[src/rtl/uart_pkg.sv]
// Shared UART definitions: transmitter state encoding and width helpers
// used to size the bit-index and baud-counter registers from the frame
// parameters.
package uart_pkg;

  typedef enum logic [2:0] {
    StIdle,
    StStart,
    StData,
    StParity,
    StStop
  } tx_state_t;

  // Bit index must hold 0..width (data bits) and the stop-bit count.
  function automatic int unsigned bit_idx_width(input int unsigned width);
    return $clog2(width + 1);
  endfunction

  // Baud counter counts 0..clks-1; keep at least one bit.
  function automatic int unsigned baud_cnt_width(input int unsigned clks);
    return (clks < 2) ? 1 : $clog2(clks);
  endfunction

endpackage

[src/rtl/uart_baud_gen.sv]
// Bit-period timer shared by the UART transmitter and receiver.
//   clk        clock
//   rst_n      asynchronous active-low reset
//   clr_i      synchronous clear; holds the counter at 0 while high
//   bit_end_o  high during the last clock of each bit period
module uart_baud_gen
  import uart_pkg::*;
#(
  parameter int unsigned CLKS_PER_BIT = 16
) (
  input  logic clk,
  input  logic rst_n,
  input  logic clr_i,
  output logic bit_end_o
);

  localparam int unsigned CntW = baud_cnt_width(CLKS_PER_BIT);
  localparam logic [CntW-1:0] CntMax = CntW'(CLKS_PER_BIT - 1);

  logic [CntW-1:0] cnt_d, cnt_q;

  assign bit_end_o = (cnt_q == CntMax);

  always_comb begin
    cnt_d = cnt_q + CntW'(1);
    if (clr_i || bit_end_o) begin
      cnt_d = '0;
    end
  end

  always_ff @(posedge clk or negedge rst_n) begin
    if (!rst_n) begin
      cnt_q <= '0;
    end else begin
      cnt_q <= cnt_d;
    end
  end

endmodule

[src/rtl/uart_tx.sv]
// UART serial transmitter. Accepts one word per valid/ready handshake and
// sends start bit, WIDTH data bits MSB first, optional parity, and 1 or 2
// stop bits, each held for CLKS_PER_BIT clocks.
//   clk         clock
//   rst_n       asynchronous active-low reset (abandons any frame)
//   tx_data_i   word to send, sampled only on handshake
//   tx_valid_i  upstream has a word
//   tx_ready_o  high only while idle
//   tx_o        serial line, idle high
//   busy_o      frame in progress
module uart_tx
  import uart_pkg::*;
#(
  parameter int unsigned WIDTH        = 8,
  parameter int unsigned CLKS_PER_BIT = 16,
  parameter bit          PARITY_EN    = 1'b1,
  parameter bit          PARITY_ODD   = 1'b0,
  parameter int unsigned STOP_BITS    = 1
) (
  input  logic             clk,
  input  logic             rst_n,
  input  logic [WIDTH-1:0] tx_data_i,
  input  logic             tx_valid_i,
  output logic             tx_ready_o,
  output logic             tx_o,
  output logic             busy_o
);

  localparam int unsigned IdxW = bit_idx_width(WIDTH);

  tx_state_t        state_d, state_q;
  logic [WIDTH-1:0] shift_d, shift_q;
  logic [IdxW-1:0]  idx_d, idx_q;
  logic             par_d, par_q;
  logic             tx_d, tx_q;
  logic             ready_d, ready_q;
  logic             busy_d, busy_q;
  logic             bit_end;
  logic             baud_clr;

  // Counter is held at 0 while idle so START begins a full bit period.
  assign baud_clr = (state_q == StIdle);

  uart_baud_gen #(
    .CLKS_PER_BIT(CLKS_PER_BIT)
  ) u_baud_gen (
    .clk      (clk),
    .rst_n    (rst_n),
    .clr_i    (baud_clr),
    .bit_end_o(bit_end)
  );

  always_comb begin
    state_d = state_q;
    shift_d = shift_q;
    idx_d   = idx_q;
    par_d   = par_q;

    unique case (state_q)
      StIdle: begin
        if (tx_valid_i) begin
          shift_d = tx_data_i;
          par_d   = PARITY_ODD ? ~^tx_data_i : ^tx_data_i;
          idx_d   = '0;
          state_d = StStart;
        end
      end
      StStart: begin
        if (bit_end) begin
          idx_d   = '0;
          state_d = StData;
        end
      end
      StData: begin
        if (bit_end) begin
          shift_d = {shift_q[WIDTH-2:0], 1'b0};
          if (idx_q == IdxW'(WIDTH - 1)) begin
            idx_d   = '0;
            state_d = PARITY_EN ? StParity : StStop;
          end else begin
            idx_d = idx_q + IdxW'(1);
          end
        end
      end
      StParity: begin
        if (bit_end) begin
          idx_d   = '0;
          state_d = StStop;
        end
      end
      StStop: begin
        if (bit_end) begin
          if (idx_q == IdxW'(STOP_BITS - 1)) begin
            idx_d   = '0;
            state_d = StIdle;
          end else begin
            idx_d = idx_q + IdxW'(1);
          end
        end
      end
      default: begin
        state_d = StIdle;
      end
    endcase

    // Outputs are decoded from the next state so the registered versions
    // line up with the state register.
    unique case (state_d)
      StStart:  tx_d = 1'b0;
      StData:   tx_d = shift_d[WIDTH-1];
      StParity: tx_d = par_d;
      default:  tx_d = 1'b1;
    endcase
    ready_d = (state_d == StIdle);
    busy_d  = !ready_d;
  end

  always_ff @(posedge clk or negedge rst_n) begin
    if (!rst_n) begin
      state_q <= StIdle;
      shift_q <= '0;
      idx_q   <= '0;
      par_q   <= 1'b0;
      tx_q    <= 1'b1;
      ready_q <= 1'b1;
      busy_q  <= 1'b0;
    end else begin
      state_q <= state_d;
      shift_q <= shift_d;
      idx_q   <= idx_d;
      par_q   <= par_d;
      tx_q    <= tx_d;
      ready_q <= ready_d;
      busy_q  <= busy_d;
    end
  end

  assign tx_o       = tx_q;
  assign tx_ready_o = ready_q;
  assign busy_o     = busy_q;

endmodule

[config.mk]
export PLATFORM = ihp-sg13g2
export DESIGN_NAME = uart_tx
export DESIGN_NICKNAME = d
export VERILOG_FILES = /design/src/rtl/uart_pkg.sv /design/src/rtl/uart_baud_gen.sv /design/src/rtl/uart_tx.sv
export SDC_FILE = /design/constraint.sdc
export NUM_CORES = 1
export LEC_CHECK = 0
export ABC_CLOCK_PERIOD_IN_PS = 1150
export BUFFER_PORTS_ARGS = -buffer_cell sg13g2_buf_4
export CORE_AREA = 20 20 83 86
export DETAILED_ROUTE_END_ITERATION = 6
export DIE_AREA = 0 0 103 106
export PLACE_DENSITY = 0.79
export SYNTH_ARGS = -nofsm -noshare
export SYNTH_HDL_FRONTEND = slang
export SYNTH_SLANG_ARGS = --single-unit
[constraint.sdc]
create_clock -name clk -period 1.15 [get_ports clk]
set_input_delay 0.23 -clock clk [delete_from_list [all_inputs] [get_ports clk]]
set_output_delay 0.23 -clock clk [all_outputs]
set_load 0.01 [all_outputs]
[ihp-sg13g2_excerpts/config.mk]
# Some lines of ihp-sg13g2/config.mk
# A value set with ?= is a default, which the design's own settings replace.
export DONT_USE_CELLS += \
sg13g2_lgcp_1 \
sg13g2_sighold \
sg13g2_slgcp_1 \
sg13g2_dfrbp_2
export CORE_MARGIN ?= 17.5
export PLACE_DENSITY ?= 0.65
export MIN_ROUTING_LAYER    ?= Metal2
export MAX_ROUTING_LAYER    ?= Metal5
[ihp-sg13g2_excerpts/tech.lef]
# Some lines of ihp-sg13g2/lef/sg13g2_tech.lef
LAYER Metal2
  TYPE ROUTING ;
  DIRECTION VERTICAL ;
  PITCH 0.48 ;
  WIDTH 0.20 ;
END Metal2
LAYER Metal3
  TYPE ROUTING ;
  DIRECTION HORIZONTAL ;
  PITCH 0.42 ;
  WIDTH 0.20 ;
END Metal3
LAYER Metal4
  TYPE ROUTING ;
  DIRECTION VERTICAL ;
  PITCH 0.48 ;
  WIDTH 0.20 ;
END Metal4
LAYER Metal5
  TYPE ROUTING ;
  DIRECTION HORIZONTAL ;
  PITCH 0.42 ;
  WIDTH 0.20 ;
END Metal5
# Some lines of ihp-sg13g2/lef/sg13g2_stdcell.lef
SITE CoreSite
  CLASS CORE ;
  SIZE 0.48 BY 3.78 ;
END CoreSite
[ihp-sg13g2_excerpts/setRC.tcl]
# Some lines of ihp-sg13g2/setRC.tcl
# Resistance in kohm and capacitance in pF, per um of wire. Final timing uses extracted values instead.
set_layer_rc -layer Metal2 -resistance 2.53519E-03 -capacitance 1.69121E-04
set_layer_rc -layer Metal3 -resistance 1.54329E-03 -capacitance 1.82832E-04
set_layer_rc -layer Metal4 -resistance 6.31424E-04 -capacitance 1.66454E-04
set_layer_rc -layer Metal5 -resistance 6.84051E-04 -capacitance 8.57431E-05
set_wire_rc -signal -resistance 2.07259E-03 -capacitance 1.73072E-04
set_wire_rc -clock -resistance 2.48603E-03 -capacitance 1.44812E-04
[ihp-sg13g2_excerpts/cells.lib]
/* An excerpt, not the whole library; the values are those that the flow read. It holds, for a
   selection of cell families, the type with the most total area after synthesis (run 1). Some cells
   of the worst setup path after synthesis (run 1) are included. Some of that path's arcs have their
   delay table, in full. Further tables are examples, with their first few index points only.
   Everything else is left out. */
/* ihp-sg13g2/lib/sg13g2_stdcell_typ_1p20V_25C.lib */
library (sg13g2_stdcell_typ_1p20V_25C) {
  delay_model : table_lookup;
  capacitive_load_unit (1,pf);
  leakage_power_unit : "1pW";
  time_unit : "1ns";
  voltage_unit : "1V";
  input_threshold_pct_fall : 50;
  input_threshold_pct_rise : 50;
  nom_temperature : 25;
  nom_voltage : 1.2;
  output_threshold_pct_fall : 50;
  output_threshold_pct_rise : 50;
  slew_lower_threshold_pct_fall : 20;
  slew_lower_threshold_pct_rise : 20;
  slew_upper_threshold_pct_fall : 80;
  slew_upper_threshold_pct_rise : 80;
  operating_conditions (sg13g2_stdcell_typ_1p20V_25C) {
    process : 1;
    temperature : 25;
    voltage : 1.2;
  }
  lu_table_template (TIMING_DELAY_7x7ds1) {
    variable_1 : input_net_transition;
    variable_2 : total_output_net_capacitance;
  }
  power_lut_template (passive_POWER_7x1ds1) {
    variable_1 : input_transition_time;
  }
  cell (sg13g2_a21oi_1) {
    area : 9.072;
    pin (Y) {
      direction : "output";
      function : "!((A1*A2)+B1)";
      timing () {
        related_pin : "A2";
        timing_sense : negative_unate;
        timing_type : combinational;
        cell_rise (TIMING_DELAY_7x7ds1) {
          index_1 ("0.0186, 0.0966, 0.174, 0.3294, 0.6408, 1.263, 2.5074");
          index_2 ("0.001, 0.0234, 0.039, 0.0648, 0.108, 0.18, 0.3");
          values ( \
            "0.0549455, 0.186451, 0.276798, 0.42621, 0.675843, 1.09195, 1.7847", \
            "0.0831245, 0.219637, 0.310125, 0.459486, 0.709508, 1.12567, 1.81979", \
            "0.100136, 0.247476, 0.338835, 0.488364, 0.738427, 1.15533, 1.84734", \
            "0.12236, 0.296557, 0.393826, 0.546295, 0.796906, 1.21322, 1.90683", \
            "0.149599, 0.375366, 0.487611, 0.654506, 0.914106, 1.33362, 2.02739", \
            "0.180584, 0.486707, 0.627909, 0.826543, 1.11728, 1.56075, 2.26428", \
            "0.221985, 0.635455, 0.826465, 1.08257, 1.43728, 1.94731, 2.70578" \
          );
        }
      }
    }
    pin (A1) {
      direction : "input";
      capacitance : 0.00301392;
    }
    pin (A2) {
      direction : "input";
      capacitance : 0.00304949;
    }
    pin (B1) {
      direction : "input";
      capacitance : 0.00287829;
    }
  }
  cell (sg13g2_dfrbpq_1) {
    area : 48.9888;
    cell_leakage_power : 510.516;
    pin (Q) {
      direction : "output";
      function : "IQ";
      timing () {
        related_pin : "CLK";
        timing_sense : non_unate;
        timing_type : rising_edge;
        cell_rise (TIMING_DELAY_7x7ds1) {
          index_1 ("0.0186, 0.0966, 0.174, 0.3294, 0.6408, 1.263, 2.5074");
          index_2 ("0.001, 0.0234, 0.039, 0.0648, 0.108, 0.18, 0.3");
          values ( \
            "0.156312, 0.221556, 0.264872, 0.336742, 0.456284, 0.655461, 0.98727", \
            "0.193883, 0.259702, 0.303134, 0.374646, 0.494267, 0.693571, 1.02603", \
            "0.219552, 0.28525, 0.328671, 0.400172, 0.519756, 0.718981, 1.05283", \
            "0.258003, 0.323679, 0.367198, 0.438686, 0.558207, 0.75734, 1.0894", \
            "0.313349, 0.378983, 0.422406, 0.494019, 0.613563, 0.812697, 1.14462", \
            "0.389671, 0.455303, 0.498808, 0.570266, 0.689911, 0.889149, 1.22102", \
            "0.492522, 0.55849, 0.601935, 0.673454, 0.793027, 0.992345, 1.32417" \
          );
        }
      }
    }
    pin (CLK) {
      direction : "input";
      capacitance : 0.00276968;
      internal_power () {
        rise_power (passive_POWER_7x1ds1) {
          index_1 ("0.0186, 0.0966, 0.174");
          values ( \
            "0.0110468, 0.0106605, 0.0106869" \
          );
        }
      }
    }
    pin (D) {
      direction : "input";
      capacitance : 0.00141962;
    }
    pin (RESET_B) {
      direction : "input";
      capacitance : 0.00508666;
    }
    ff (IQ,IQN) {
      clear : "RESET_B'";
      clocked_on : "CLK";
      next_state : "D";
    }
  }
  cell (sg13g2_nand2_1) {
    area : 7.2576;
    cell_leakage_power : 81.2456;
    pin (Y) {
      direction : "output";
      function : "!(A*B)";
    }
    pin (A) {
      direction : "input";
      capacitance : 0.00288593;
    }
    pin (B) {
      direction : "input";
      capacitance : 0.00297812;
    }
  }
  cell (sg13g2_xnor2_1) {
    area : 14.5152;
    cell_leakage_power : 194.767;
    pin (Y) {
      direction : "output";
      function : "!(A^B)";
    }
    pin (A) {
      direction : "input";
      capacitance : 0.00562179;
    }
    pin (B) {
      direction : "input";
      capacitance : 0.00508831;
    }
  }
}
Word level (Yosys, flattened, before mapping). Cells that the tools add are included.

Word-level logic and storage cells: 57. Register bits: 23. Input bits: 11. Output and inout port bits: 3.

Eq/ne operators: 13. Add/sub/neg operators: 2. Multiplexer cells: 22. Reductions and logical operators: 11.

Operators by type and width (count): $mux W4 (7); $mux W3 (7); $mux W8 (2); $pmux W4 S4 (1); $pmux W8 S2 (1); $pmux W3 S5 (1); $eq A3 B2 Y1 const B (4); $add A4 B1 Y4 const B (2); $reduce_xor A8 Y1 (1); $eq A3 B1 Y1 const B (2); $logic_not A3 Y1 (2); $ne A2 B1 Y1 const B (3); $reduce_and A5 Y1 (1); $eq A4 B3 Y1 const B (1); $eq A4 B4 Y1 const B (1); $logic_not A4 Y1 (1); $reduce_bool A4 Y1 (1); $eq A3 B3 Y1 const B (1); $pmux W1 S3 (1); $reduce_and A3 Y1 (1); $mux W1 (2); $ne A2 B2 Y1 const B (1); $reduce_bool A2 Y1 (1); $reduce_or A2 Y1 (1); 2 further kinds (2).

Logic depth before layout (Yosys ltp). Gate-level depths: netlist (run 1).

Depth in word-level cells: 6. Mapped depth: 7.

Hierarchy. From an unflattened synthesis (run 1), not the netlist that was laid out.

Cell total of the unflattened synthesis: 123. Area total of the unflattened synthesis: 2091.7 µm².

Modules (own cells, without submodules): uart_tx (cells each 108, area each 1794.1 µm², instances 1, sequential area each 930.8 µm²); uart_baud_gen (cells each 15, area each 297.6 µm², instances 1, sequential area each 196.0 µm²).

Worst setup path before layout (run 1). OpenSTA, ideal clock, no wires.

Kind: register to register. Start: register u_baud_gen.cnt_q[0]. End: register tx_q, in the netlist tx_o. Stages on the path, launching flop included: 6. Setup time: 0.124 ns. Arrival: 0.851 ns. Slack: 0.176 ns. Path through: dfrbpq_1 > and4_2 > nand2_1 > mux2_1 > nand4_1 > a21oi_1.

Word-level cells in the longest chain between the ends: 5.

Ends and longest elaborated chain: from (decl) (line uart_baud_gen.sv:20) `logic [CntW-1:0] cnt_d, cnt_q;`; from (signal assigned) (line uart_baud_gen.sv:35) `cnt_q <= cnt_d;`; $eq A4 B4 Y1 * (line uart_baud_gen.sv:22) `assign bit_end_o = (cnt_q == CntMax);`; $mux W3, on equally long branches; $pmux W3 S5 * (line uart_tx.sv:59) `unique case (state_q)`; named net state_d[1] (line uart_tx.sv:31) `tx_state_t state_d, state_q;`; $eq A3 B2 Y1 / $eq A3 B1 Y1 (equally long branches) (line uart_tx.sv:108) `unique case (state_d)`; $pmux W1 S3 * (line uart_tx.sv:108); to (signal assigned) (line uart_tx.sv:132) `tx_q <= tx_d;`; to (decl) (line uart_tx.sv:35) `logic tx_d, tx_q;`.

The timed path passes the listed nets; every way through them passes the cells marked *. The select of a mux whose other input is x is not followed. A chain may end at the register's enable or synchronous reset.

Final worst setup path (run 1).
Start: register u_baud_gen.cnt_q[2]. End: register idx_q[1].

Word-level cells in the longest chain between the ends: 3.

Ends and longest elaborated chain: $eq A4 B4 Y1 * (line uart_baud_gen.sv:22); $ne A2 B1 Y1 (no source line); $reduce_and A5 Y1 (no source line) *; to (signal assigned) (line uart_tx.sv:130) `idx_q <= idx_d;`; to (decl) (line uart_tx.sv:33) `logic [IdxW-1:0] idx_d, idx_q;`.

Every way passes the cells marked *; elsewhere a longest branch is shown, timed or not.

Cells and area after synthesis (run 1), for the excerpt's cell types.
Cells by type: dfrbpq_1 (count 23, total area 1126.7 µm²); nand2_1 (count 20, total area 145.2 µm²); xnor2_1 (count 8, total area 116.1 µm²); a21oi_1 (count 4, total area 36.3 µm²); types not in the excerpt (23) (count 77, total area 763.6 µm²); total (count 132, total area 2187.9 µm²).

Worst setup path after synthesis (run 1), arc by arc. OpenSTA, ideal clock, no wires.

Kind: register to register. Clock arrival at the launching flip-flop: 0.0000 ns.

Arc by arc: dfrbpq_1 (timing arc CLK to Q, transitions rise to rise, slew at the input 0.0000 ns, load 0.0200 pF, cell delay 0.2026 ns); and4_2 (timing arc D to X, transitions rise to rise, slew at the input 0.0901 ns, load 0.0166 pF, cell delay 0.2281 ns); nand2_1 (timing arc B to Y, transitions rise to fall, slew at the input 0.0688 ns, load 0.0050 pF, cell delay 0.0690 ns); mux2_1 (timing arc S to X, transitions fall to rise, slew at the input 0.0573 ns, load 0.0097 pF, cell delay 0.1589 ns); nand4_1 (timing arc D to Y, transitions rise to fall, slew at the input 0.0572 ns, load 0.0030 pF, cell delay 0.1118 ns); a21oi_1 (timing arc A2 to Y, transitions fall to rise, slew at the input 0.0822 ns, load 0.0014 pF, cell delay 0.0804 ns).

Arrival: 0.8507 ns. Data required time: 1.0263 ns. Slack: 0.1756 ns.

==> summary.md, run 1 <==
| Metric | Value |
|---|---|
| Initial Utilization | `58.0%` |
| Metal2 Usage GRT | `14.0%` |
| Buf/Inv on CP | `1` |
| Synth Area per Inst | `16.6 um^2` |
| Initial DRC count | `56` |
| Total vias in the final route | `1,004` |
| Diode count | `0` |
| Top_reg_cell synth | `dfrbpq_1` |
| Static leakage | `94.2 nW` |
| Via density | `6.12` |
| Area Overhead vs Synth | `14.8%` |
| Top delay family on crit path | `simple AND/OR/NAND/NOR gates` |
| Drt total wl | `3.72 mm` |
| Layout cell share with drive strength beyond 1 | `16.5%` |
| Die W | `103 um` |
| GRT Metal3 Usage | `7.47%` |
| Fin. Hold Viols | `0` |
| Worst Tran Pin Value | `0.228 ns` |
| Well Taps | `0` |
| FMAX | `909 MHz` |
| Port bufs | `13` |
| Distinct cells, synth | `27` |
| Vias in the first global route | `1,002` |
| Core area | `3770 um^2` |
| Largest net degree at the start of global routing | `9` |
| CP max stage delay | `0.22 ns` |
| CTS buffer count | `5` |
| CP Class | `flip-flop to flip-flop` |
| Fin crit share | `95.7%` |
| DR WL/cell | `22.7 um` |
| Fin util | `66.5%` |
| Metal2 wire length | `2.01 mm` |
| Final nets | `176` |
| Crit Path Max Fanout | `5` |
| Critical Path RT | `1.23 ns` |
| Max-fanout violation count | `0` |
| Worst VDD drop | `0.00378 V` |
| Most used routing layer | `Metal2` |
| Remaining antenna violation count | `0` |
| Slew Limit Fails | `0` |
| CTS tree | `done` |
| CTS Buffer Depth | `2` |
| Worst Setup End Kind | `flip-flop` |
| Syn Nets | `143` |
| Max cap viols | `0` |
| H-tree Lvls | `2` |
| Placer congestion estimate | `0.516` |
| Max-slew headroom | `90.9%` |
| Cells after synthesis | `132` |
| Metal4 Usage GRT | `0%` |
| DIE HEIGHT | `106 um` |
| Latest clock arrival within the worst-skew pair | `0.20 ns` |
| DR WL Metal3 | `1.61 mm` |
| Gr usage total | `5.12%` |
| Global-route wire length before repair | `6.13 mm` |
| Min cycle time layout | `1.10 ns` |
| Post-Syn Area | `2190 um^2` |
| Pre-Repair DR Iteration Count | `4` |
| CTS sink cnt | `23` |
| Io pins | `14` |
| Clock-pin slew on the worst setup and hold paths | `0.07 ns` |
| Setup Skew | `0.00854 ns` |
| Largest cells by area after synthesis | `dfrbpq_1 51%, nand2_1 6.6%, xnor2_1 5.3%, o21ai_1 4.1%, a22oi_1 4.0%` |
| Seq/Total Area, Yosys | `51.5%` |
| Yosys Warn Count | `1` |
| Startpoint types | `flip-flop` |
| Top-area cell type share of the netlist area | `51.5%` |
| Die area | `10,900 um^2` |
| Placement Rows | `16` |
| Slowest cell on the critical path | `and4_2` |
| Hold_buf cts | `0` |
| DR DRC count | `0` |
| FF+latch count, synth | `23` |
| CTS Root Cell | `buf_2` |
| Grt ovf | `0` |
| Post-Route Setup TNS | `0 ns` |
| Status | `finished, final reports clean` |
| Cell chain of the critical path | `and4_2 > buf_1 > and3_1 > nor2_2 > or2_1 > o21ai_1` |
| Metal4 wire length | `98 um` |
| Most frequent cells in the layout | `20 x nand2_1, 20 x dfrbpq_1, 16 x buf_1` |
| Initial antenna violation count | `0` |
| RSZ-0062 raised after global routing | `false` |
| Detailed placer's ending HPWL | `2.85 mm` |
| Area leader, netlist | `dfrbpq_1` |
| CP arrival | `1.18 ns` |
| Power Dens Cells | `540 nW/um^2` |
| Final setup violation count | `0` |
| Hold Path Class | `input port to flip-flop` |
[final cells by class]
| type | instances | area, um^2 |
|---|---|---|
| Clock buffer | 5 | 45.4 |
| Clock inverter | 1 | 5.44 |
| Fill cell | 182 | 1260 |
| Inverter | 5 | 27.2 |
| Multi-Input combinational cell | 99 | 978 |
| Sequential cell | 23 | 1130 |
| Timing Repair Buffer | 31 | 323 |
[power breakdown]
part	switching [W]	total [W]	internal [W]
clock	0.000162	0.000251	0.0000896
combinational	0.0000266	0.0000580	0.0000314
sequential	0	0.00105	0.00105
total	0.000188	0.00135	0.00117
[stage by stage]
stage | cell area [um^2] | worst slack (ns) | power [W] | hold slack (ns) | cells
2_1_floorplan | 2190 | 0.176 | 0.00108 | 0.260 | 132
3_3_place_gp | 2420 | 0.0925 | 0.00112 | 0.270 | 153
3_5_place_dp | 2420 | 0.0411 | 0.00112 | 0.276 | 153
4_1_cts | 2470 | 0.00526 | 0.00136 | 0.213 | 159
5_1_grt | 2510 | 0.0000431 | 0.00139 | 0.205 | 164
6_report | 2510 | 0.0494 | 0.00135 | 0.217 | 164
[state kept, by name, indices dropped and copies added (netlist names)]
| name | count |
|---|---|
| u_baud_gen.cnt_q | 4 |
| par_q | 1 |
| busy_o | 1 |
| tx_ready_o | 1 |
| shift_q | 8 |
| state_q | 3 |
| tx_o | 1 |
| idx_q | 4 |
[Yosys cell counts, types with 4 or more instances]
cell type / instances
a21oi_1: 4
and3_1: 4
nor2b_1: 5
a22oi_1: 8
inv_1: 5
nor2_1: 10
o21ai_1: 10
xnor2_1: 8
nand3_1: 5
nand2_1: 20
dfrbpq_1: 23
and2_1: 4
[per-layer routing]
layer | up-vias | part of all wire (%)
Metal1 | 533 | -
Metal3 | 17 | 43
Metal2 | 454 | 54
Metal5 | - | 0
Metal4 | 0 | 2.6
[logic make-up (layout without fill, tap and decap cells)]
family	after synthesis	after routing	share of synthesized area (%)
XOR/XNOR	10	10	6.63
flip-flops	23	23	51.5
multiplexers	1	1	0.829
AND/OR/NAND/NOR	63	63	25.7
AO/OA/AOI/OAI	25	25	11.5
buffers and inverters	10	42	3.81
[worst paths after layout]
check | start | to | slack, ns | cells after the start
min in group asynchronous | rst_n | shift_q[1] | 0.23 | 1
setup reg to reg | u_baud_gen.cnt_q[2] | idx_q[1] | 0.05 | 6
max in group asynchronous | rst_n | u_baud_gen.cnt_q[3] | 0.63 | 2
hold reg to reg | shift_q[6] | shift_q[6] | 0.29 | 2
setup / recovery | u_baud_gen.cnt_q[2] | idx_q[1] | 0.05 | 6
hold / removal | tx_data_i[0] | shift_q[0] | 0.22 | 3
[worst register-to-register path, stage by stage (launching register included)]
cell      delay (ns)
dfrbpq_2        0.21
and4_2          0.22
buf_1           0.10
and3_1          0.14
nor2_2          0.07
or2_1           0.15
o21ai_1         0.10
[what timing repair did]
item,4_1_cts,5_1_grt
setup buffers,0,5
resized for setup,0,4
endpoints found under the setup margin,0,3
(Power assumes the default switching activity.)
==> run 2, diff against run 1 <==
--- a/config.mk
+++ b/config.mk
@@ -5,7 +5,7 @@
 export SDC_FILE = /design/constraint.sdc
 export NUM_CORES = 1
 export LEC_CHECK = 0
-export ABC_CLOCK_PERIOD_IN_PS = 1150
+export ABC_CLOCK_PERIOD_IN_PS = 1400
 export BUFFER_PORTS_ARGS = -buffer_cell sg13g2_buf_4
 export CORE_AREA = 20 20 83 86
 export DETAILED_ROUTE_END_ITERATION = 6
==> constraint.sdc (replaced) <==
create_clock -name clk -period 1.4 [get_ports clk]
set_input_delay 0.28 -clock clk [delete_from_list [all_inputs] [get_ports clk]]
set_output_delay 0.28 -clock clk [all_outputs]
set_load 0.01 [all_outputs]
==> summary.md, run 2 (same netlist as run 1, synthesis figures left out) <==
| Metric | Value |
|---|---|
| Final nets | `166 (was 176)` |
| CP Class | `flip-flop to flip-flop (unchanged)` |
| Initial DRC count | `95 (was 56)` |
| DR WL/cell | `21.8 um (was 22.7 um)` |
| Reg2reg end | `tx_o (was idx_q[1])` |
| Setup Skew | `0.00810 ns (was 0.00854 ns)` |
| RR Startpoint | `u_baud_gen.cnt_q[0] (was u_baud_gen.cnt_q[2])` |
| Post-CTS Resized | `0 (unchanged)` |
| Startpoint types | `flip-flop (unchanged)` |
| Worst Setup End Kind | `flip-flop (unchanged)` |
| Initial Utilization | `58.0% (unchanged)` |
| Worst Tran Pin Value | `0.336 ns (was 0.228 ns)` |
| Vias in the first global route | `940 (was 1,002)` |
| Area Overhead vs Synth | `11.0% (was 14.8%)` |
| Core area | `3770 um^2 (unchanged)` |
| Max-slew headroom | `86.6% (was 90.9%)` |
| Largest regs | `shift_q (8), idx_q (4), u_baud_gen.cnt_q (4) (unchanged)` |
| Clock-pin slew on the worst setup and hold paths | `0.06 ns (was 0.07 ns)` |
| DR DRC count | `0 (unchanged)` |
| WHS Path Cells | `3 (unchanged)` |
| FMAX | `893 MHz (was 909 MHz)` |
| CTS Buffer Depth | `2 (unchanged)` |
| Fin. Hold Viols | `0 (unchanged)` |
| Die area | `10,900 um^2 (unchanged)` |
| CP max stage delay | `0.25 ns (was 0.22 ns)` |
| Total vias in the final route | `960 (was 1,004)` |
| CTS sink cnt | `23 (unchanged)` |
| RSZ-0062 raised after global routing | `false (unchanged)` |
| Gr usage total | `4.70% (was 5.12%)` |
| Remaining antenna violation count | `0 (unchanged)` |
| Initial antenna violation count | `0 (unchanged)` |
| Critical Path RT | `1.47 ns (was 1.23 ns)` |
| Port bufs | `13 (unchanged)` |
| Area of the multi-input gates | `978 um^2 (unchanged)` |
| DIE HEIGHT | `106 um (unchanged)` |
| Fin crit share | `79.9% (was 95.7%)` |
| Min cycle time layout | `1.12 ns (was 1.10 ns)` |
| Most frequent cells in the layout | `23 x dfrbpq_1, 20 x nand2_1, 13 x buf_4 (was 20 x nand2_1, 20 x dfrbpq_1, 16 x buf_1)` |
| Io pins | `14 (unchanged)` |
| Pre-Repair DR Iteration Count | `4 (unchanged)` |
| Largest net degree at the start of global routing | `9 (unchanged)` |
| R2R Setup Slk | `0.28 ns (was 0.05 ns)` |
| Max cap viols | `0 (unchanged)` |
| Startpoint of the worst hold path | `tx_data_i[0] (unchanged)` |
| Post-Route Setup TNS | `0 ns (unchanged)` |
| Well Taps | `0 (unchanged)` |
| Buf/Inv on CP | `0 (was 1)` |
| Via density | `6.23 (was 6.12)` |
| CTS buffer count | `5 (unchanged)` |
| Power Dens Cells | `456 nW/um^2 (was 540 nW/um^2)` |
| Detailed placer's ending HPWL | `2.64 mm (was 2.85 mm)` |
| Worst Hold End | `shift_q[0] (unchanged)` |
| CP arrival | `1.19 ns (was 1.18 ns)` |
| Reg area | `1130 um^2 (about the same)` |
| Filler cells | `190 (was 182)` |
| Most common cell after layout, fill and taps aside | `dfrbpq_1` |
| CTS tree | `done (unchanged)` |
| Static leakage | `97.5 nW (was 94.2 nW)` |
| Placer congestion estimate | `0.504 (was 0.516)` |
| Layout cell share with drive strength beyond 1 | `14.3% (was 16.5%)` |
| Status | `finished, final reports clean (unchanged)` |
| Max reg flops | `8 (unchanged)` |
| Cell chain of the critical path | `and4_2 > nand2_1 > mux2_1 > nand4_1 > a21oi_1 (was and4_2 > buf_1 > and3_1 > nor2_2 > or2_1 > o21ai_1)` |
| Slowest cell on the critical path | `dfrbpq_1 (was and4_2)` |
| Slew Limit Fails | `0 (unchanged)` |
| R2R cell count | `5 (was 6)` |
| Die W | `103 um (unchanged)` |
| Drt total wl | `3.36 mm (was 3.72 mm)` |
| Final Power | `0.00111 W (was 0.00135 W)` |
| Biggest register | `shift_q (unchanged)` |
| Global-route wire length before repair | `5.68 mm (was 6.13 mm)` |
| Hold Path Class | `input port to flip-flop (unchanged)` |
| Max-fanout violation count | `0 (unchanged)` |
| Hold_buf cts | `0 (unchanged)` |
| Latest clock arrival within the worst-skew pair | `0.20 ns (about the same)` |
| Setup bufs post-CTS | `0 (unchanged)` |
| Grt ovf | `0 (unchanged)` |
| Top delay family on crit path | `simple AND/OR/NAND/NOR gates (unchanged)` |
| Final setup violation count | `0 (unchanged)` |
| H-tree Lvls | `2 (unchanged)` |
| Diode count | `0 (unchanged)` |
| CTS Root Cell | `buf_2 (unchanged)` |
| Worst VDD drop | `0.00345 V (was 0.00378 V)` |
| Placement Rows | `16 (unchanged)` |
| Crit Path Max Fanout | `6 (was 5)` |
## run 2: changes by cell type in the layout (fill, tap and decap cells not counted), sizes merged
cell / previous run / this run
buf: 36 / 26
## run 2: per-layer routing
layer	GRT usage (%)	vias up	wire length [um]
Metal1	-	513	-
Metal2	11.7	429	1750
Metal3	7.70	18	1510
Metal4	0	0	105
Metal5	0	-	0
## run 2: how the worst max path moves through the flow
stage | from | to | slack (ns) | depth (start not counted)
finish | u_baud_gen.cnt_q[0] | tx_o | 0.28 | 5
global route | u_baud_gen.cnt_q[0] | tx_o | 0.18 | 5
CTS | u_baud_gen.cnt_q[0] | tx_o | 0.29 | 5
detailed placement | tx_valid_i | shift_q[5] | 0.26 | 6
global placement | tx_valid_i | shift_q[2] | 0.28 | 6
floorplan | u_baud_gen.cnt_q[0] | tx_o | 0.43 | 5
## run 2: where the power goes
part / switching (W) / total [W] / internal, W
combinational: 0.0000210 / 0.0000468 / 0.0000258
clock: 0.000130 / 0.000204 / 0.0000735
sequential: 0 / 0.000858 / 0.000858
total: 0.000151 / 0.00111 / 0.000957
## run 2: metrics by stage
stage          hold WS [ns]  cell area [um^2]  utilization, %  setup WS (ns)  std cells
2_1_floorplan         0.260              2190               -          0.426        132
3_3_place_gp          0.273              2380            63.0          0.278        148
3_5_place_dp          0.281              2380            63.0          0.258        148
4_1_cts               0.269              2430            64.4          0.288        154
5_1_grt               0.263              2430            64.4          0.176        154
6_report              0.275              2430            64.4          0.281        154
## run 2: layout make-up
class                   instances  share of cell area, %
flip-flops and latches         23                   46.4
multi-input cells              99                   40.3
repair buffers                 21                   10.2
clock buffers                   5                   1.87
inverters                       5                   1.12
clock inverters                 1                  0.224
## run 2: worst reg2reg max path, delay by kind of cell, from the launching register on
family,cells,stage delay [ns]
and+or+nand+nor,3,0.47
DFF,1,0.25
muxes,1,0.18
AOI/OAI and AO/OA,1,0.09
==> run 3, diff against run 2 <==
--- a/config.mk
+++ b/config.mk
@@ -5,12 +5,12 @@
 export SDC_FILE = /design/constraint.sdc
 export NUM_CORES = 1
 export LEC_CHECK = 0
-export ABC_CLOCK_PERIOD_IN_PS = 1400
+export ABC_CLOCK_PERIOD_IN_PS = 1000
 export BUFFER_PORTS_ARGS = -buffer_cell sg13g2_buf_4
-export CORE_AREA = 20 20 83 86
+export CORE_MARGIN = 20
+export CORE_UTILIZATION = 52
 export DETAILED_ROUTE_END_ITERATION = 6
-export DIE_AREA = 0 0 103 106
-export PLACE_DENSITY = 0.79
+export PLACE_DENSITY = 0.77
 export SYNTH_ARGS = -nofsm -noshare
 export SYNTH_HDL_FRONTEND = slang
 export SYNTH_SLANG_ARGS = --single-unit
==> constraint.sdc (replaced) <==
create_clock -name clk -period 1 [get_ports clk]
set_input_delay 0.2 -clock clk [delete_from_list [all_inputs] [get_ports clk]]
set_output_delay 0.2 -clock clk [all_outputs]
set_load 0.01 [all_outputs]
==> summary.md, run 3 (same netlist as run 1, synthesis figures left out) <==
| Metric | Value |
|---|---|
| Well Taps | `0 (unchanged)` |
| Critical Path RT | `1.09 ns (was 1.47 ns)` |
| Worst Tran Pin Value | `0.224 ns (was 0.336 ns)` |
| Hold Path Class | `input port to asynchronous set/reset pin (was input port to flip-flop)` |
| Largest net degree at the start of global routing | `9 (unchanged)` |
| Io pins | `14 (unchanged)` |
| Placer congestion estimate | `0.509 (was 0.504)` |
| Slew Limit Fails | `0 (unchanged)` |
| Gr usage total | `5.15% (was 4.70%)` |
| Crit Path Max Fanout | `7 (was 6)` |
| Metal4 wire length | `142 um (was 105 um)` |
| RSZ-0062 raised after global routing | `true (was false)` |
| Max reg flops | `8 (unchanged)` |
| Max cap viols | `0 (unchanged)` |
| Remaining antenna violation count | `0 (unchanged)` |
| CP arrival | `1.13 ns (was 1.19 ns)` |
| Max-fanout violation count | `0 (unchanged)` |
| Placement Rows | `16 (unchanged)` |
| Vias in the first global route | `1,026 (was 940)` |
| Slowest cell on the critical path | `dfrbpq_2 (was dfrbpq_1)` |
| Global-route wire length before repair | `6.11 mm (was 5.68 mm)` |
| DIE HEIGHT | `105 um (was 106 um)` |
| Via density | `6.00 (was 6.23)` |
| Layout cell share with drive strength beyond 1 | `20.8% (was 14.3%)` |
| Max-slew headroom | `91.1% (was 86.6%)` |
| CTS sink cnt | `23 (unchanged)` |
| Worst Setup End Kind | `flip-flop (unchanged)` |
| Core area | `3890 um^2 (was 3770 um^2)` |
| CTS buffer count | `5 (unchanged)` |
| Initial DRC count | `66 (was 95)` |
| CP max stage delay | `0.21 ns (was 0.25 ns)` |
| DR WL/cell | `21.5 um (was 21.8 um)` |
| DR DRC count | `0 (unchanged)` |
| Die area | `11,000 um^2 (was 10,900 um^2)` |
| Biggest register | `shift_q (unchanged)` |
| Final setup violation count | `5 (was 0)` |
| Detailed placer's ending HPWL | `2.90 mm (was 2.64 mm)` |
| Clock-pin slew on the worst setup and hold paths | `0.07 ns (was 0.06 ns)` |
| Initial Utilization | `56.2% (was 58.0%)` |
| Post-Route Setup TNS | `-0.0793 ns (was 0 ns)` |
| Hold slack | `0.193 ns (was 0.275 ns)` |
| Placed Cells | `160 (was 148)` |
| Final setup margin | `-0.0377 ns (was 0.281 ns)` |
| Reg area | `1130 um^2 (about the same)` |
| Static leakage | `94.9 nW (was 97.5 nW)` |
| Final nets | `185 (was 166)` |
| Failing checks | `negative setup slack` |
| Cell chain of the critical path | `and4_2 > buf_2 > and2_2 > o21ai_1 > buf_2 > a22oi_1 > inv_1 (was and4_2 > nand2_1 > mux2_1 > nand4_1 > a21oi_1)` |
| Area of the multi-input gates | `982 um^2 (was 978 um^2)` |
| Pre-Repair DR Iteration Count | `4 (unchanged)` |
| CTS Buffer Depth | `2 (unchanged)` |
| CTS tree | `done (unchanged)` |
| Final Power | `0.00156 W (was 0.00111 W)` |
| CTS Root Cell | `buf_2 (unchanged)` |
| H-tree Lvls | `2 (unchanged)` |
| Total vias in the final route | `1,038 (was 960)` |
| Fin. Hold Viols | `0 (unchanged)` |
| Die W | `105 um (was 103 um)` |
| Filler cells | `197 (was 190)` |
| Min cycle time layout | `1.04 ns (was 1.12 ns)` |
| Startpoint types | `flip-flop (unchanged)` |
| Non-Filler Instances | `173 (was 154)` |
| Port bufs | `13 (unchanged)` |
| Fin crit share | `104% (was 79.9%)` |
| Fin util | `67.0% (was 64.4%)` |
| Metal2 wire length | `1.92 mm (was 1.75 mm)` |
| Most frequent cells in the layout | `20 x nand2_1, 20 x buf_1, 19 x dfrbpq_1 (was 23 x dfrbpq_1, 20 x nand2_1, 13 x buf_4)` |
| Power Dens Cells | `598 nW/um^2 (was 456 nW/um^2)` |
| Initial antenna violation count | `0 (unchanged)` |
| Latest clock arrival within the worst-skew pair | `0.20 ns (about the same)` |
| Area Overhead vs Synth | `19.2% (was 11.0%)` |
| DR WL Metal3 | `1.66 mm (was 1.51 mm)` |
| Status | `complete, but fails checks (was finished, final reports clean)` |
| Grt ovf | `0 (unchanged)` |
| Drt total wl | `3.72 mm (was 3.36 mm)` |
| Setup Skew | `0.00806 ns (was 0.00810 ns)` |
| Largest regs | `shift_q (8), idx_q (4), u_baud_gen.cnt_q (4) (unchanged)` |
| Most frequent CP cell | `buf_2` |
| CP Class | `flip-flop to flip-flop (unchanged)` |
| Worst VDD drop | `0.0110 V (was 0.00345 V)` |
| Diode count | `0 (unchanged)` |
| FMAX | `964 MHz (was 893 MHz)` |
[run 3: cell types whose count changed in the layout (fill, tap and decap cells not counted)]
cell,change
inv_1,-1
and2_1,-1
dfrbpq_2,+4
buf_1,+12
buf_8,+1
inv_2,+1
mux2_2,+1
buf_2,+6
mux2_1,-1
dfrbpq_1,-4
and2_2,+1
[run 3: path summary, 6_finish.rpt]
path,depth (start not counted),from,slack [ns],endpoint
min in group clk,3,tx_data_i[0],0.20,shift_q[0]
max in group asynchronous,2,rst_n,0.51,busy_o
worst min register to register,2,shift_q[5],0.30,shift_q[5]
worst max-delay path,7,u_baud_gen.cnt_q[1],-0.04,shift_q[0]
worst max register to register,7,u_baud_gen.cnt_q[1],-0.04,shift_q[0]
worst min-delay path,1,rst_n,0.19,shift_q[0]
[run 3: per-layer routing]
| layer | global-route usage, % | share of wire, % |
|---|---|---|
| Metal2 | 12.9 | 52 |
| Metal3 | 8.10 | 45 |
| Metal4 | 0.226 | 3.8 |
| Metal5 | 0 | 0 |
[run 3: critical path, delay by kind of cell (launching register included)]
family / cells / cell delay (ns)
AND/OR/NAND/NOR: 2 / 0.32
buffers and inverters: 3 / 0.25
flip-flops: 1 / 0.21
AO/OA/AOI/OAI: 2 / 0.15
[run 3: metrics by stage]
step	area, um^2	setup WS, ns
after floorplan	2190	0.0256
after global routing	2610	-0.112
after CTS	2560	-0.0583
after detailed placement	2470	-0.0946
after global placement	2470	-0.0866
final	2610	-0.0377
[run 3: repair_timing]
item / 4_1_cts / 5_1_grt
resized for setup: 2 / 9
pin swaps: 4 / 14
setup buffers: 4 / 3
hold buffers: 0 / 0
gates cloned: 0 / 0
endpoints found under the setup margin: 7 / 15
[run 3: area by class of cell]
cell class | instances | share of cell area [%]
Clock buffer | 5 | 1.74
Clock inverter | 1 | 0.209
Inverter | 5 | 1.11
Multi-Input combinational cell | 99 | 37.6
Sequential cell | 23 | 43.5
Timing Repair Buffer | 40 | 15.8
[run 3: report_power, final]
part	internal [W]	switching [W]
Combinational	0.0000365	0.0000319
Sequential	0.00120	0
Clock	0.000103	0.000187
Total	0.00134	0.000219
